===== config.mk =====
export PLATFORM = asap7
export DESIGN_NAME = tlul_sram_device_flat
export DESIGN_NICKNAME = d
export VERILOG_FILES = /design/src/rtl/tlul_sram_device_if.sv /design/src/rtl/tlul_sram_device.sv /design/src/flat_wrapper.sv
export SDC_FILE = /design/constraint.sdc
export NUM_CORES = 1
export LEC_CHECK = 0
export CAP_MARGIN = 20
export CORE_UTILIZATION = 55
export CORNER = BC
export CTS_CLUSTER_SIZE = 40
export DETAILED_ROUTE_END_ITERATION = 16
export DONT_BUFFER_PORTS = 1
export PLACE_DENSITY = 0.76
export SYNTH_ARGS = -nofsm -noshare
export SYNTH_HDL_FRONTEND = slang
export SYNTH_SLANG_ARGS = --single-unit
export TNS_END_PERCENT = 10

===== constraint.sdc =====
# times in ps, capacitances in fF
create_clock -name clk_i -period 215 [get_ports clk_i]
set_input_delay 43 -clock clk_i [delete_from_list [all_inputs] [get_ports clk_i]]
set_output_delay 43 -clock clk_i [all_outputs]
set_load 2 [all_outputs]

===== src/rtl/tlul_sram_device_if.sv =====
// TL-UL A/D channel bundle between the peripheral crossbar (master) and an SRAM device (slave).
interface tlul_sram_device_if;
  logic        a_valid;
  logic [2:0]  a_opcode;
  logic [1:0]  a_size;
  logic [7:0]  a_source;
  logic [31:0] a_address;
  logic [3:0]  a_mask;
  logic [31:0] a_data;
  logic        a_ready;

  logic        d_valid;
  logic [2:0]  d_opcode;
  logic [2:0]  d_param;
  logic [1:0]  d_size;
  logic [7:0]  d_source;
  logic        d_sink;
  logic [31:0] d_data;
  logic [3:0]  d_user;
  logic        d_error;
  logic        d_ready;

  modport master (
    output a_valid, a_opcode, a_size, a_source, a_address, a_mask, a_data, d_ready,
    input  a_ready, d_valid, d_opcode, d_param, d_size, d_source, d_sink, d_data, d_user, d_error
  );

  modport slave (
    input  a_valid, a_opcode, a_size, a_source, a_address, a_mask, a_data, d_ready,
    output a_ready, d_valid, d_opcode, d_param, d_size, d_source, d_sink, d_data, d_user, d_error
  );
endinterface


===== src/rtl/tlul_sram_device.sv =====
// TL-UL device adapter onto a single-port SRAM with 1-cycle read latency.
// Requests are checked, issued to the SRAM, and responses queued in a Depth-entry FIFO.
module tlul_sram_device #(
  parameter int          MemAw    = 12,
  parameter logic [31:0] BaseAddr = 32'h0000_0000,
  parameter int          Depth    = 2
) (
  input  logic              clk_i,
  input  logic              rst_i,
  tlul_sram_device_if.slave tl,
  output logic              mem_req_o,
  output logic              mem_we_o,
  output logic [MemAw-1:0]  mem_addr_o,
  output logic [31:0]       mem_wdata_o,
  output logic [31:0]       mem_wmask_o,
  input  logic [31:0]       mem_rdata_i
);

  localparam logic [2:0] OP_PUT_FULL = 3'd0;
  localparam logic [2:0] OP_PUT_PART = 3'd1;
  localparam logic [2:0] OP_GET      = 3'd4;
  localparam logic [2:0] OP_ACK      = 3'd0;
  localparam logic [2:0] OP_ACK_DATA = 3'd1;

  localparam int CW = $clog2(Depth + 1);
  localparam int PW = (Depth > 1) ? $clog2(Depth) : 1;

  typedef struct packed {
    logic       is_get;
    logic [1:0] size;
    logic [7:0] source;
    logic       err;
  } meta_t;

  typedef struct packed {
    meta_t       meta;
    logic [31:0] data;
  } rsp_t;

  // ---------------- request checks ----------------
  logic       w_opc_ok, w_size_ok, w_in_range, w_aligned, w_mask_ok, w_err;
  logic [3:0] w_full_mask;

  assign w_opc_ok   = (tl.a_opcode == OP_GET) || (tl.a_opcode == OP_PUT_FULL) ||
                      (tl.a_opcode == OP_PUT_PART);
  assign w_size_ok  = (tl.a_size <= 2'd2);
  // Base is capacity-aligned, so the window test is an equality on the upper bits.
  assign w_in_range = (tl.a_address[31:MemAw+2] == BaseAddr[31:MemAw+2]);

  always_comb begin
    w_full_mask = 4'hF;
    w_aligned   = 1'b0;
    case (tl.a_size)
      2'd0: begin
        w_full_mask = 4'b0001 << tl.a_address[1:0];
        w_aligned   = 1'b1;
      end
      2'd1: begin
        w_full_mask = 4'b0011 << {tl.a_address[1], 1'b0};
        w_aligned   = ~tl.a_address[0];
      end
      2'd2: begin
        w_full_mask = 4'hF;
        w_aligned   = (tl.a_address[1:0] == 2'b00);
      end
      default: begin
        w_full_mask = 4'hF;
        w_aligned   = 1'b0;
      end
    endcase
  end

  always_comb begin
    w_mask_ok = 1'b1;
    if (tl.a_opcode == OP_PUT_FULL)      w_mask_ok = (tl.a_mask == w_full_mask);
    else if (tl.a_opcode == OP_PUT_PART) w_mask_ok = ((tl.a_mask & ~w_full_mask) == 4'h0);
  end

  assign w_err = ~(w_opc_ok & w_size_ok & w_in_range & w_aligned & w_mask_ok);

  // ---------------- accept / occupancy ----------------
  logic          r_pv;
  meta_t         r_meta;
  logic [CW-1:0] r_count;
  logic [PW-1:0] r_wptr, r_rptr;
  logic [CW:0]   w_occ;
  logic          w_a_ready, w_acc, w_push, w_pop;

  // Pipe entry counts against capacity so a slot is always free when it lands in the FIFO.
  assign w_occ     = {1'b0, r_count} + {{CW{1'b0}}, r_pv};
  assign w_a_ready = ~rst_i & (w_occ < (CW+1)'(Depth));
  assign w_acc     = tl.a_valid & w_a_ready;
  assign tl.a_ready = w_a_ready;

  // ---------------- SRAM port ----------------
  assign mem_req_o   = w_acc & ~w_err;
  assign mem_we_o    = (tl.a_opcode != OP_GET);
  assign mem_addr_o  = tl.a_address[MemAw+1:2];
  assign mem_wdata_o = tl.a_data;

  always_comb begin
    mem_wmask_o = '0;
    for (int b = 0; b < 4; b++) mem_wmask_o[8*b +: 8] = {8{tl.a_mask[b]}};
  end

  // ---------------- metadata pipe (cycle 1) ----------------
  always_ff @(posedge clk_i or posedge rst_i) begin
    if (rst_i) begin
      r_pv   <= 1'b0;
      r_meta <= '0;
    end else begin
      r_pv <= w_acc;
      if (w_acc) begin
        r_meta.is_get <= (tl.a_opcode == OP_GET);
        r_meta.size   <= tl.a_size;
        r_meta.source <= tl.a_source;
        r_meta.err    <= w_err;
      end
    end
  end

  rsp_t w_rsp;
  assign w_push      = r_pv;
  assign w_rsp.meta  = r_meta;
  assign w_rsp.data  = (r_meta.is_get & ~r_meta.err) ? mem_rdata_i : 32'h0;

  // ---------------- response FIFO ----------------
  function automatic logic [PW-1:0] ptr_inc(input logic [PW-1:0] p);
    return (p == PW'(Depth - 1)) ? '0 : p + PW'(1);
  endfunction

  rsp_t r_buf [Depth];
  rsp_t w_head;

  assign w_head = r_buf[r_rptr];
  assign w_pop  = (r_count != '0) & tl.d_ready;

  always_ff @(posedge clk_i) begin
    if (w_push) r_buf[r_wptr] <= w_rsp;
  end

  always_ff @(posedge clk_i or posedge rst_i) begin
    if (rst_i) begin
      r_wptr  <= '0;
      r_rptr  <= '0;
      r_count <= '0;
    end else begin
      if (w_push) r_wptr <= ptr_inc(r_wptr);
      if (w_pop)  r_rptr <= ptr_inc(r_rptr);
      case ({w_push, w_pop})
        2'b10:   r_count <= r_count + CW'(1);
        2'b01:   r_count <= r_count - CW'(1);
        default: r_count <= r_count;
      endcase
    end
  end

  // ---------------- D channel ----------------
  assign tl.d_valid  = (r_count != '0);
  assign tl.d_opcode = w_head.meta.is_get ? OP_ACK_DATA : OP_ACK;
  assign tl.d_param  = 3'd0;
  assign tl.d_size   = w_head.meta.size;
  assign tl.d_source = w_head.meta.source;
  assign tl.d_sink   = 1'b0;
  assign tl.d_data   = w_head.data;
  assign tl.d_user   = 4'd0;
  assign tl.d_error  = w_head.meta.err;

endmodule

===== src/flat_wrapper.sv =====
// flat-port wrapper written by rule: the top's interface ports become plain ports
module tlul_sram_device_flat 
#(
  parameter int          MemAw    = 12,
  parameter logic [31:0] BaseAddr = 32'h0000_0000,
  parameter int          Depth    = 2
)
  (clk_i, rst_i, mem_req_o, mem_we_o, mem_addr_o, mem_wdata_o, mem_wmask_o, mem_rdata_i, tl_a_valid, tl_a_opcode, tl_a_size, tl_a_source, tl_a_address, tl_a_mask, tl_a_data, tl_d_ready, tl_a_ready, tl_d_valid, tl_d_opcode, tl_d_param, tl_d_size, tl_d_source, tl_d_sink, tl_d_data, tl_d_user, tl_d_error);
  tlul_sram_device_if tl_i ();
  input  logic clk_i;
  input  logic rst_i;
  output logic mem_req_o;
  output logic mem_we_o;
  output logic [MemAw-1:0] mem_addr_o;
  output logic [31:0] mem_wdata_o;
  output logic [31:0] mem_wmask_o;
  input  logic [31:0] mem_rdata_i;
  input wire logic [$bits(tl_i.a_valid)-1:0] tl_a_valid;
  input wire logic [$bits(tl_i.a_opcode)-1:0] tl_a_opcode;
  input wire logic [$bits(tl_i.a_size)-1:0] tl_a_size;
  input wire logic [$bits(tl_i.a_source)-1:0] tl_a_source;
  input wire logic [$bits(tl_i.a_address)-1:0] tl_a_address;
  input wire logic [$bits(tl_i.a_mask)-1:0] tl_a_mask;
  input wire logic [$bits(tl_i.a_data)-1:0] tl_a_data;
  input wire logic [$bits(tl_i.d_ready)-1:0] tl_d_ready;
  output wire logic [$bits(tl_i.a_ready)-1:0] tl_a_ready;
  output wire logic [$bits(tl_i.d_valid)-1:0] tl_d_valid;
  output wire logic [$bits(tl_i.d_opcode)-1:0] tl_d_opcode;
  output wire logic [$bits(tl_i.d_param)-1:0] tl_d_param;
  output wire logic [$bits(tl_i.d_size)-1:0] tl_d_size;
  output wire logic [$bits(tl_i.d_source)-1:0] tl_d_source;
  output wire logic [$bits(tl_i.d_sink)-1:0] tl_d_sink;
  output wire logic [$bits(tl_i.d_data)-1:0] tl_d_data;
  output wire logic [$bits(tl_i.d_user)-1:0] tl_d_user;
  output wire logic [$bits(tl_i.d_error)-1:0] tl_d_error;
  assign tl_i.a_valid = tl_a_valid;
  assign tl_i.a_opcode = tl_a_opcode;
  assign tl_i.a_size = tl_a_size;
  assign tl_i.a_source = tl_a_source;
  assign tl_i.a_address = tl_a_address;
  assign tl_i.a_mask = tl_a_mask;
  assign tl_i.a_data = tl_a_data;
  assign tl_i.d_ready = tl_d_ready;
  assign tl_a_ready = tl_i.a_ready;
  assign tl_d_valid = tl_i.d_valid;
  assign tl_d_opcode = tl_i.d_opcode;
  assign tl_d_param = tl_i.d_param;
  assign tl_d_size = tl_i.d_size;
  assign tl_d_source = tl_i.d_source;
  assign tl_d_sink = tl_i.d_sink;
  assign tl_d_data = tl_i.d_data;
  assign tl_d_user = tl_i.d_user;
  assign tl_d_error = tl_i.d_error;
  tlul_sram_device #(.MemAw(MemAw), .BaseAddr(BaseAddr), .Depth(Depth)) u_core (.clk_i(clk_i), .rst_i(rst_i), .tl(tl_i), .mem_req_o(mem_req_o), .mem_we_o(mem_we_o), .mem_addr_o(mem_addr_o), .mem_wdata_o(mem_wdata_o), .mem_wmask_o(mem_wmask_o), .mem_rdata_i(mem_rdata_i));
endmodule

-- Yosys cells after proc, flatten, opt, wreduce, memory -nomap -nowiden
Memory sizes are Yosys's and may differ from the RTL's.
Index checks and enable logic that the tools add are counted.
Widths: inputs -> output; s select.
- register bits after elaboration: 17
- memories: 1
- latch bits: 0
- RAM bits: 88
- memory bits (read-only): 0
- output and inout bits: 134
- memories (memory ; words ; width ; read ports ; clocked after Yosys merged registers in ; wr ports ; RTL line ; text):
    u_core.r_buf ; 2 ; 44 ; 1 ; 0 ; 1 ; tlul_sram_device.sv:132 ; rsp_t r_buf [Depth];
- multiplexer cells: 11
- order comparisons: 2
- multiply operators: 0
- bitwise logic cells: 15
- equality and inequality tests: 8
- div/mod/pow operators: 0
- add/subtract/negate cells: 5
- reduce and logical (&&, ||, !) cells: 9
- shift-type cells: 2
- operator list (kind ; count):
    $mux 32 ; 1
    $logic_not 18->1 ; 1
    $and 1x1->1 ; 9
    $pmux 4 s2 ; 1
    $mux 1 ; 7
    $and 4x4->4 ; 1
    $eq 2x1->1 const B ; 2
    $eq 2x2->1 const B ; 2
    $eq 4x4->1 ; 1
    $logic_not 2->1 ; 2
    $logic_not 4->1 ; 1
    $not 1->1 ; 4
    $not 4->4 ; 1
    $pmux 2 s2 ; 1
    $reduce_bool 2->1 ; 2
    $shl 1x2->4 const A ; 1
    $shl 2x2->4 const A ; 1
    $add 2x1->3 ; 1
    $eq 3x1->1 const B ; 1
    $eq 3x3->1 const B ; 1
    $logic_not 3->1 ; 1
    $lt 3x2->1 const B ; 1
    $ne 3x3->1 const B ; 1
    $pmux 1 s3 ; 1
    other kinds (5) ; 7

-- Logic depth before layout (Yosys ltp)
Gate-level depths: netlist of run 1.
- word-level depth: 9
- depth in mapped cells: 7

-- Worst setup path after synthesis of run 1
OpenSTA, ideal clock, no wires.
- path type: input port to output port
- from: in rst_i
- to: out mem_req_o
- data required time: 172.0 ps
- buffers on the path: 1
- slack: -18.3 ps
- arrival: 190.3 ps
- stages: 6
- cells stage by stage: INVx1 -> OA211x2 -> BUFx2 -> NAND2x2 -> OR4x1 -> NOR3x1
- longest elaborated chain between the ends: 4
- ends and longest elaborated chain (element ; RTL line ; text):
    start, declared ; flat_wrapper.sv:11 ; input logic rst_i;
    $not 1->1 ; tlul_sram_device.sv:91 ; assign w_a_ready = ~rst_i & (w_occ < (CW+1)'(Depth));
    $and 1x1->1 ; tlul_sram_device.sv:91 ;
    via tl_a_ready ; flat_wrapper.sv:26 ; output wire logic [$bits(tl_i.a_ready)-1:0] tl_a_ready;
    $and 1x1->1 ; tlul_sram_device.sv:92 ; assign w_acc = tl.a_valid & w_a_ready;
    $and 1x1->1 ; tlul_sram_device.sv:96 ; assign mem_req_o = w_acc & ~w_err;
    end, declared ; flat_wrapper.sv:12 ; output logic mem_req_o;
The timed path passes the listed nets, and every way through them passes these cells.

-- Final worst setup path of run 1
- from: reg u_core.r_pv
- to: out mem_req_o
- longest elaborated chain between the ends: 5
- ends and longest elaborated chain (element ; RTL line ; text):
    start, declared ; tlul_sram_device.sv:82 ; logic r_pv;
    start signal, assigned ; tlul_sram_device.sv:112 ; r_pv <= w_acc;
    $add 2x1->3 ; tlul_sram_device.sv:90 ; assign w_occ = {1'b0, r_count} + {{CW{1'b0}}, r_pv};
    $lt 3x2->1 ; tlul_sram_device.sv:91 ;
    $and 1x1->1 ; tlul_sram_device.sv:91 ;
    via tl_a_ready ; flat_wrapper.sv:26 ;
    $and 1x1->1 ; tlul_sram_device.sv:92 ;
    $and 1x1->1 ; tlul_sram_device.sv:96 ;
The timed path passes the listed nets, and every way through them passes these cells.

==> results of run 1 <==
==> per-layer routing <==
| metal | up-vias | global-route usage, % | wire, um |
|---|---|---|---|
| M1 | 1969 | - | - |
| M2 | 2690 | 20.4 | 563 |
| M3 | 406 | 17.5 | 697 |
| M4 | 147 | 4.27 | 187 |
| M5 | 14 | 4.35 | 92 |
| M6 | 0 | 0.230 | 2 |
| M7 | - | 0 | 0 |
==> state kept, by name (all words and copies together), names as in the netlist <==
register / count
u_core.r_wptr: 1
u_core.r_pv: 1
u_core.r_meta: 12
u_core.r_buf: 88
u_core.r_count: 2
u_core.r_rptr: 1
==> final cells by class <==
cell class | count | share of cell area [%]
sequential | 105 | 39.8
multi-input combinational | 335 | 39.5
timing repair buffer | 75 | 8.87
inverter | 88 | 4.79
tap | 86 | 3.11
clock buffer | 14 | 2.24
tie | 27 | 1.46
clock inverter | 2 | 0.253
==> metrics by stage <==
step | cells | util, % | hold WS, ps | TNS (ps) | setup WS [ps]
floorplan | 679 | - | 35.5 | 0 | 1.78
global placement | 655 | 53.3 | 36.2 | -0.234 | -0.234
detailed placement | 655 | 53.3 | 37.4 | -0.0994 | -0.0994
CTS | 722 | 57.8 | 0.0750 | -15.9 | -10.3
global route | 732 | 59.0 | 0.723 | -153 | -16.0
finish | 732 | 59.0 | 5.40 | -31.2 | -8.49
==> logic make-up after synthesis <==
kind of cell | share of synthesized area (%)
buffers and inverters | 16.8
other | 0.114
and+or+nand+nor | 20.0
DFF | 41.8
AOI/OAI and AO/OA | 20.7
xor gates and xnor gates | 0.627
==> worst min-delay path by stage <==
stage,end,cells past startpoint
floorplan,u_core.r_buf[0][41],1
global placement,u_core.r_buf[0][41],1
detailed placement,u_core.r_buf[0][42],1
CTS,u_core.r_buf[1][12],2
global route,u_core.r_meta[4],2
finish,u_core.r_meta[2],2
==> placed cells by master, fill, tap and decap left out, types with 13 or more instances in the layout <==
cell / count
BUFx2: 48
AO21x1: 70
NAND2x1: 66
DFFASRHQNx1: 17
AOI21x1: 13
BUFx3: 15
OA21x2: 69
AND3x1: 76
INVx1: 87
DFFHQNx1: 88
TIEHIx1: 17
==> what timing repair did <==
action | CTS | global route
hold buffers | 43 | 4
pin swaps | 1 | 5
setup endpoints to repair | 28 | 45
gates cloned | 3 | 3
gates resized for setup | 7 | 18
hold endpoints to repair | 88 | 4
setup buffers | 5 | 3
==> report_power, final <==
group	switching [mW]	internal, mW
Combinational	0.532	0.478
Sequential	0.0804	0.890
Clock	0.248	0.219
Total	0.861	1.59
==> flow_metrics.env, run 1 <==
export IMPL_setup_viol=6
export IMPL_die_w_um=13.8
export IMPL_numPortBuffers=0
export IMPL_async_flop_share_pct=16.2
export IMPL_r2r_cells=6
export IMPL_netlist_area_um2=76.7
export IMPL_synthTopCellsByCount="BUFx2 (124), DFFHQNx1 (88), INVx1 (88)"
export IMPL_antenna_cells=0
export IMPL_critPathKind="register to output port"
export IMPL_arrival_ps=180
export IMPL_worstMarginPinSlew_ps=102
export IMPL_ys_types=25
export IMPL_synthCells=654
export IMPL_ys_seq_area_share_pct=41.8
export IMPL_grtUsageTotal_pct=9.43
export IMPL_n_fill_cell=729
export IMPL_num_rows=43
export IMPL_worstPathMaxFanout=3
export IMPL_crit_chain="OA211x2 -> NAND2x2 -> OR4x1 -> NOR3x1"
export IMPL_critPathMaxStageDelay_ps=47
export IMPL_synth_warnings=1
export IMPL_cts_tree="done"
export IMPL_hold_class="input port to register"
export IMPL_grt_ovfl_total=0
export IMPL_critical_path_top_delay_family="simple AND/OR/NAND/NOR gates"
export IMPL_core_area_um2=137
export IMPL_die_height_um=13.8
export IMPL_critPathLaunch="u_core.r_pv"
export IMPL_cts_buffers_inserted=9
export IMPL_io_pins=251
export IMPL_synth_top_area_share_pct=33.4
export IMPL_cts_htree_levels=3
export IMPL_cp_slowest_cell="DFFASRHQNx1"
export IMPL_finalCritPeriodShare_pct=104
export IMPL_rsz0062_at_grt="yes"
export IMPL_path_clk_slew_ps=22
export IMPL_area_growth_pct=5.19
export IMPL_regArea_um2=32.1
export IMPL_synthTopCellsByArea="DFFHQNx1 (33%), BUFx2 (12%), OA21x2 (9.2%)"
export IMPL_start_kind="register"
export IMPL_drv_slew=0
export IMPL_fin_ws_ps=-8.49
export IMPL_fin_worst_skew_ps=3.17
export IMPL_vias=5226
export IMPL_finalInstanceArea_um2=80.7
export IMPL_timing_fmax_ghz=4.47
export IMPL_reg2reg_to="u_core.r_buf[0][30]"
export IMPL_grt_pass1_vias=4792
export IMPL_critPathCaptureType="output port"
export IMPL_r2r_start="u_core.r_pv"
export IMPL_violations="setup timing"
export IMPL_dr_pass1_iters=4
export IMPL_hold_viol_final=0
export IMPL_cts_buffer_depth=2
export IMPL_peakVddDrop_uv=8200
export IMPL_dieArea_um2=191
export IMPL_grt_max_degree=38
export IMPL_grt_first_pass_wirelength_um=2330
export IMPL_routed_wl_um=1540
export IMPL_place_congestion=0.585
export IMPL_cts_root_buf="BUFx4"
export IMPL_drc=0
export IMPL_ff2ff_setup_slack_ps=17
export IMPL_p_per_area_nw_per_um2=30300
export IMPL_vias_per_cell=7.14
export IMPL_min_from="tl_a_source[1]"
export IMPL_fin_crit_ps=223
export IMPL_ys_ff_latch=105
export IMPL_required_ps=172
export IMPL_crit_buf_inv=0
export IMPL_cts_sinks=105
export IMPL_crit_cells=4
export IMPL_final_nets=758
export IMPL_syn_avg_cell_area_um2=0.117
export IMPL_power_mw=2.45
export IMPL_drt_initial_drc_count=64
export IMPL_endpoint="mem_req_o"
export IMPL_outcome="finished with violations"
export IMPL_multi_input_area_um2=31.9
export IMPL_clock_latency_ps=49
export IMPL_cap_violations=0
export IMPL_drive_above_1_share_pct=28.6
export IMPL_dp_hpwl_um=990
export IMPL_slew_headroom_pct=68.1
export IMPL_synth_ff_type="DFFHQNx1"
export IMPL_start_util_pct=56.1
export IMPL_post_dp_cell_area_um2=72.8
export IMPL_power_leakage_nw=51.3
export IMPL_synth_most_common_cell="BUFx2"
export IMPL_wl_per_cell_um=2.11
export IMPL_yosys_area_top_type="DFFHQNx1"
export IMPL_drtAntennaViolNets=0
Power figures use the tool's default switching activity.
==> run 2: changes to the inputs <==
--- a/config.mk
+++ b/config.mk
@@ -6,12 +6,12 @@
 export NUM_CORES = 1
 export LEC_CHECK = 0
 export CAP_MARGIN = 20
-export CORE_UTILIZATION = 55
+export CORE_UTILIZATION = 25
 export CORNER = BC
 export CTS_CLUSTER_SIZE = 40
 export DETAILED_ROUTE_END_ITERATION = 16
 export DONT_BUFFER_PORTS = 1
-export PLACE_DENSITY = 0.76
+export SLEW_MARGIN = 20
 export SYNTH_ARGS = -nofsm -noshare
 export SYNTH_HDL_FRONTEND = slang
 export SYNTH_SLANG_ARGS = --single-unit
==> run 2 against run 1 <==
The run still ends with setup timing unresolved. Register-to-register slack gained 22 ps. Design area is 0.87% higher. Sequential cell count is the same. Largest power group unchanged. Via count down 5.8%. Global-route usage decreased by 4.5 points. Wire length rose by 2.7%. Worst setup slack lost 0.78 ps. Largest cell class unchanged. Final cell count is 5.3% higher. Critical path depth did not move.
==> flow_metrics.env, run 2 (synthesized netlist as in run 1, its figures left out) <==
export IMPL_use_m4_pct=2.10
export IMPL_vias=4924
export IMPL_critPathKind="register to output port"
export IMPL_slew_headroom_pct=68.4
export IMPL_routed_wl_um=1580
export IMPL_path_clk_slew_ps=23
export IMPL_switching_share_pct=36.2
export IMPL_multi_input_area_um2=31.8
export IMPL_power_switching_uw=871
export IMPL_worstPathMaxFanout=3
export IMPL_largest_register_ffs=88
export IMPL_cap_violations=0
export IMPL_outcome="finished with violations"
export IMPL_start_kind="register"
export IMPL_die_height_um=19.5
export IMPL_numPortBuffers=0
export IMPL_largestRegisters="u_core.r_buf (88), u_core.r_meta (12), u_core.r_count (2)"
export IMPL_comb_power_share_pct=40.5
export IMPL_clock_latency_ps=51
export IMPL_cts_tree="done"
export IMPL_final_nets=755
export IMPL_rsz0062_at_grt="yes"
export IMPL_dr_pass1_iters=4
export IMPL_worstMarginPinSlew_ps=101
export IMPL_cts_buffer_depth=2
export IMPL_drtAntennaViolNets=0
export IMPL_hold_viol_final=0
export IMPL_finalHoldWorstSlack_ps=3.95
export IMPL_grt_first_pass_wirelength_um=2370
export IMPL_num_rows=64
export IMPL_wl_per_cell_um=2.05
export IMPL_drv_slew=0
export IMPL_core_area_um2=301
export IMPL_grtUsageTotal_pct=4.95
export IMPL_finalCritPeriodShare_pct=104
export IMPL_timing_fmax_ghz=4.46
export IMPL_die_w_um=19.5
export IMPL_fin_worst_skew_ps=3.60
export IMPL_power_leakage_nw=50.5
export IMPL_grt_m2_usage_pct=11.1
export IMPL_cts_sinks=105
export IMPL_regArea_um2=32.1
export IMPL_dieArea_um2=381
export IMPL_area_growth_pct=6.10
export IMPL_p_int_mw=1.54
export IMPL_fin_ws_ps=-9.27
export IMPL_p_per_area_nw_per_um2=29600
export IMPL_setup_viol=24
export IMPL_drive_above_1_share_pct=28.0
export IMPL_critPathCaptureType="output port"
export IMPL_grt_max_degree=37
export IMPL_violations="setup timing"
export IMPL_grt_pass1_vias=4545
export IMPL_required_ps=172
export IMPL_peakVddDrop_uv=6660
export IMPL_vias_per_cell=6.39
export IMPL_final_cell_mix="DFFHQNx1 (88), INVx1 (87), AND3x1 (76)"
export IMPL_cts_htree_levels=3
export IMPL_cts_buffers_inserted=9
export IMPL_place_congestion=0.540
export IMPL_drc=0
export IMPL_drt_initial_drc_count=108
export IMPL_hold_class="input port to register"
export IMPL_gr_usage_m3_pct=9.07
export IMPL_busiest_layer="M2"
export IMPL_cts_root_buf="BUFx4"
export IMPL_fin_util_pct=27.0
export IMPL_dp_hpwl_um=1060
export IMPL_top_register="u_core.r_buf"
export IMPL_grt_ovfl_total=0
export IMPL_fin_crit_ps=224
export IMPL_n_fill_cell=1343
export IMPL_layout_commonest_cell="DFFHQNx1"
export IMPL_antenna_cells=0
export IMPL_arrival_ps=181
export IMPL_power_frac_seq_pct=40.3
export IMPL_io_pins=251
export IMPL_clkPwrFrac_pct=19.2
export IMPL_start_util_pct=25.5
-- run 2: cell types whose count changed in the layout (fill, tap and decap cells not counted), moves of 2 or more --
cell / delta
BUFx8: -2
NAND2x2: -2
BUFx4f: +4
BUFx12: -2
INVx3: +2
BUFx6f: -3
NAND2x1: +2
BUFx2: -3
-- run 2: final timing paths --
kind / cells after the start / startpoint / end / slack, ps
worst min register to register: 1 / u_core.r_buf[0][41] / u_core.r_buf[0][41] / 37
worst min-delay path: 2 / tl_a_source[7] / u_core.r_meta[8] / 4
worst max register to register: 6 / u_core.r_pv / u_core.r_buf[0][0] / 40
max in group asynchronous: 3 / rst_i / u_core.r_meta[6] / 192
min in group asynchronous: 3 / rst_i / u_core.r_rptr / 7
worst max-delay path: 4 / u_core.r_pv / mem_req_o / -9
-- run 2: what timing repair did --
item / in CTS / in global routing
pin swaps: 2 / 0
endpoints found under the setup margin: 45 / 45
setup buffers: 5 / 0
hold buffers: 44 / 0
cloned: 1 / 3
resized for setup: 8 / 8
hold endpoints to repair: 92 / 0
-- run 2: worst max-delay path, stage by stage, from the launching register on --
cell         delay (ps)
DFFASRHQNx1          49
OA211x2              31
NAND2x2               8
OR4x1                28
NOR3x1               14
-- run 2: area by class of cell --
type / instances / area share, %
clock buffers: 12 / 1.90
clock inverters: 4 / 0.734
inverters: 88 / 4.75
multi-input cells: 335 / 39.0
flip-flops and latches: 105 / 39.4
well taps: 128 / 4.59
tie cells: 27 / 1.45
repair buffers: 72 / 8.13
-- run 2: layer usage --
| layer | vias up | wire length (um) |
|---|---|---|
| M6 | 0 | 0 |
| M7 | - | 0 |
| M4 | 153 | 151 |
| M3 | 298 | 691 |
| M2 | 2508 | 656 |
| M1 | 1963 | - |
| M5 | 2 | 84 |
-- run 2: power by group through the flow --
stage                     Combinational (mW)  Clock (mW)  Sequential, mW
after floorplan                        0.830           0           0.985
after global placement                 0.847           0            1.01
after detailed placement               0.850           0            1.01
after CTS                              0.948       0.475           0.968
after global routing                    1.03       0.492           0.977
final                                  0.974       0.463           0.970
-- run 2: through the flow --
step	setup TNS, ps	total power [mW]	std cells	cell area, um2	setup WS [ps]
5_1_grt	-453	2.50	771	81.4	-17.7
3_5_place_dp	-1.34	1.86	702	74.5	-1.34
2_1_floorplan	0	1.81	679	77.8	1.78
3_3_place_gp	-1.22	1.86	702	74.5	-1.22
4_1_cts	-23.9	2.39	768	80.8	-11.8
6_report	-75.0	2.41	771	81.4	-9.27
==> run 3: changes to the inputs <==
==> constraint.sdc (replaced) <==
# times in ps, capacitances in fF
create_clock -name clk_i -period 215 [get_ports clk_i]
set_input_delay 43 -clock clk_i [delete_from_list [all_inputs] [get_ports clk_i]]
set_output_delay 43 -clock clk_i [all_outputs]
set_load 0.5 [all_outputs]
==> run 3 against run 2 <==
Power down 3.9%. Global-route usage about the same. The run still ends with setup timing unresolved. Worst hold slack worse by 0.17 ps. Count of clock-buffer cells in the layout down 1. Critical path depth unchanged.
==> flow_metrics.env, run 3 (synthesized netlist as in run 1, its figures left out) <==
export IMPL_outcome="finished with violations"
export IMPL_violations="setup timing"
export IMPL_clock_latency_ps=51
export IMPL_fin_crit_ps=219
export IMPL_cts_htree_levels=3
export IMPL_crit_buf_inv=2
export IMPL_finalInstanceArea_um2=82.0
export IMPL_area_growth_pct=6.84
export IMPL_drtAntennaViolNets=0
export IMPL_slew_headroom_pct=68.9
export IMPL_rsz0062_at_grt="yes"
export IMPL_ff2ff_setup_slack_ps=37
export IMPL_arrival_ps=176
export IMPL_core_area_um2=301
export IMPL_start_util_pct=25.5
export IMPL_cts_buffers_inserted=9
export IMPL_finalCritPeriodShare_pct=102
export IMPL_grt_ovfl_total=0
export IMPL_die_w_um=19.5
export IMPL_place_congestion=0.538
export IMPL_num_rows=64
export IMPL_fin_tns_setup_ps=-22.3
export IMPL_grtUsageTotal_pct=4.97
export IMPL_power_leakage_nw=50.8
export IMPL_routed_wl_um=1570
export IMPL_worstPathMaxFanout=21
export IMPL_numPortBuffers=0
export IMPL_fin_util_pct=27.2
export IMPL_power_mw=2.31
export IMPL_final_nets=759
export IMPL_cts_sinks=105
export IMPL_grt_first_pass_wirelength_um=2370
export IMPL_layout_commonest_cell="DFFHQNx1"
export IMPL_cts_tree="done"
export IMPL_drive_above_1_share_pct=28.1
export IMPL_cap_violations=0
export IMPL_vias_per_cell=6.42
export IMPL_path_clk_slew_ps=24
export IMPL_setup_viol=16
export IMPL_drv_slew=0
export IMPL_hold_viol_final=0
export IMPL_critPathKind="register to output port"
export IMPL_post_dp_cell_area_um2=74.9
export IMPL_final_cell_mix="DFFHQNx1 (88), INVx1 (87), AND3x1 (76)"
export IMPL_crit_chain="BUFx6f -> BUFx12f -> NAND2x1 -> OA21x2"
export IMPL_antenna_cells=0
export IMPL_critPathCaptureType="output port"
export IMPL_grt_max_degree=33
export IMPL_io_pins=251
export IMPL_largest_register_ffs=88
export IMPL_drc=0
export IMPL_peakVddDrop_uv=6140
export IMPL_worstMarginPinSlew_ps=99.5
export IMPL_dp_hpwl_um=1070
export IMPL_critical_path_top_delay_family="flip-flops"
export IMPL_dr_pass1_iters=2
export IMPL_cts_buffer_depth=2
export IMPL_vias=4975
export IMPL_dieArea_um2=381
export IMPL_fin_ws_ps=-3.81
export IMPL_cts_root_buf="BUFx4"
export IMPL_largestRegisters="u_core.r_buf (88), u_core.r_meta (12), u_core.r_count (2)"
export IMPL_required_ps=172
export IMPL_die_height_um=19.5
export IMPL_fin_worst_skew_ps=3.70
export IMPL_top_register="u_core.r_buf"
export IMPL_start_kind="register"
export IMPL_grt_pass1_vias=4516
export IMPL_critPathMaxStageDelay_ps=49
export IMPL_place_ws_ps=-1.49
export IMPL_cp_slowest_cell="DFFASRHQNx1"
export IMPL_timing_fmax_ghz=4.57
export IMPL_p_per_area_nw_per_um2=28200
export IMPL_wl_per_cell_um=2.03
export IMPL_hold_class="input port to register"
export IMPL_drt_initial_drc_count=99
==> run 3: cell count changes in the layout (fill, tap and decap cells not counted) <==
cell | before | now
INVx2 | 1 | 2
NAND2x1 | 68 | 70
CKINVDCx6p67 | 1 | 2
BUFx4f | 4 | 1
BUFx2 | 45 | 49
NAND2x2 | 3 | 1
INVx6 | 0 | 1
BUFx4 | 9 | 10
BUFx3 | 16 | 14
INVx3 | 2 | 0
BUFx6f | 6 | 9
==> run 3: final cells by class <==
cell class,count,area [um2]
Timing Repair Buffer,76,7.04
Clock buffer,11,1.43
Tap cell,128,3.73
Tie cell,27,1.18
Inverter,88,3.86
Multi-Input combinational cell,335,31.6
Sequential cell,105,32.1
Clock inverter,5,0.977
Fill cell,1394,219
==> run 3: what timing repair did <==
action                     4_1_cts  5_1_grt
hold endpoints to repair        92        4
pin swaps                        4        0
setup buffers                    5        0
setup endpoints to repair       43       43
hold buffers                    44        4
gates cloned                     2        1
gates resized for setup          7        2
==> run 3: final timing paths <==
| path | to | cells after the start | startpoint |
|---|---|---|---|
| setup / recovery | tl_d_data[18] | 4 | u_core.r_rptr |
| hold / removal | u_core.r_meta[3] | 2 | tl_a_source[2] |
| setup reg to reg | u_core.r_buf[0][21] | 6 | u_core.r_pv |
| hold reg to reg | u_core.r_buf[0][42] | 1 | u_core.r_buf[0][42] |
| max in group asynchronous | u_core.r_meta[8] | 3 | rst_i |
| min in group asynchronous | u_core.r_meta[0] | 3 | rst_i |
==> run 3: metal layers <==
metal  share of wire (%)  wire (um)  up-vias  track usage (%)
M4                   9.4        147      142             2.08
M7                     0          0        -                0
M6                  0.13          2        0            0.231
M2                    41        637     2553             10.9
M1                     -          -     1971                -
M5                   5.7         89       24             2.11
M3                    44        694      285             9.19
==> run 3: per-stage QoR <==
step,hold slack (ps),instances
5_1_grt,0.0927,775
3_5_place_dp,36.7,703
3_3_place_gp,36.6,703
6_report,3.78,775
4_1_cts,0.799,770
2_1_floorplan,35.5,679
==> run 3: where the power goes <==
| group | internal (mW) | total (mW) | switching, mW |
|---|---|---|---|
| clock network | 0.190 | 0.471 | 0.280 |
| registers | 0.890 | 0.965 | 0.0748 |
| logic | 0.452 | 0.877 | 0.425 |
| total | 1.53 | 2.31 | 0.780 |
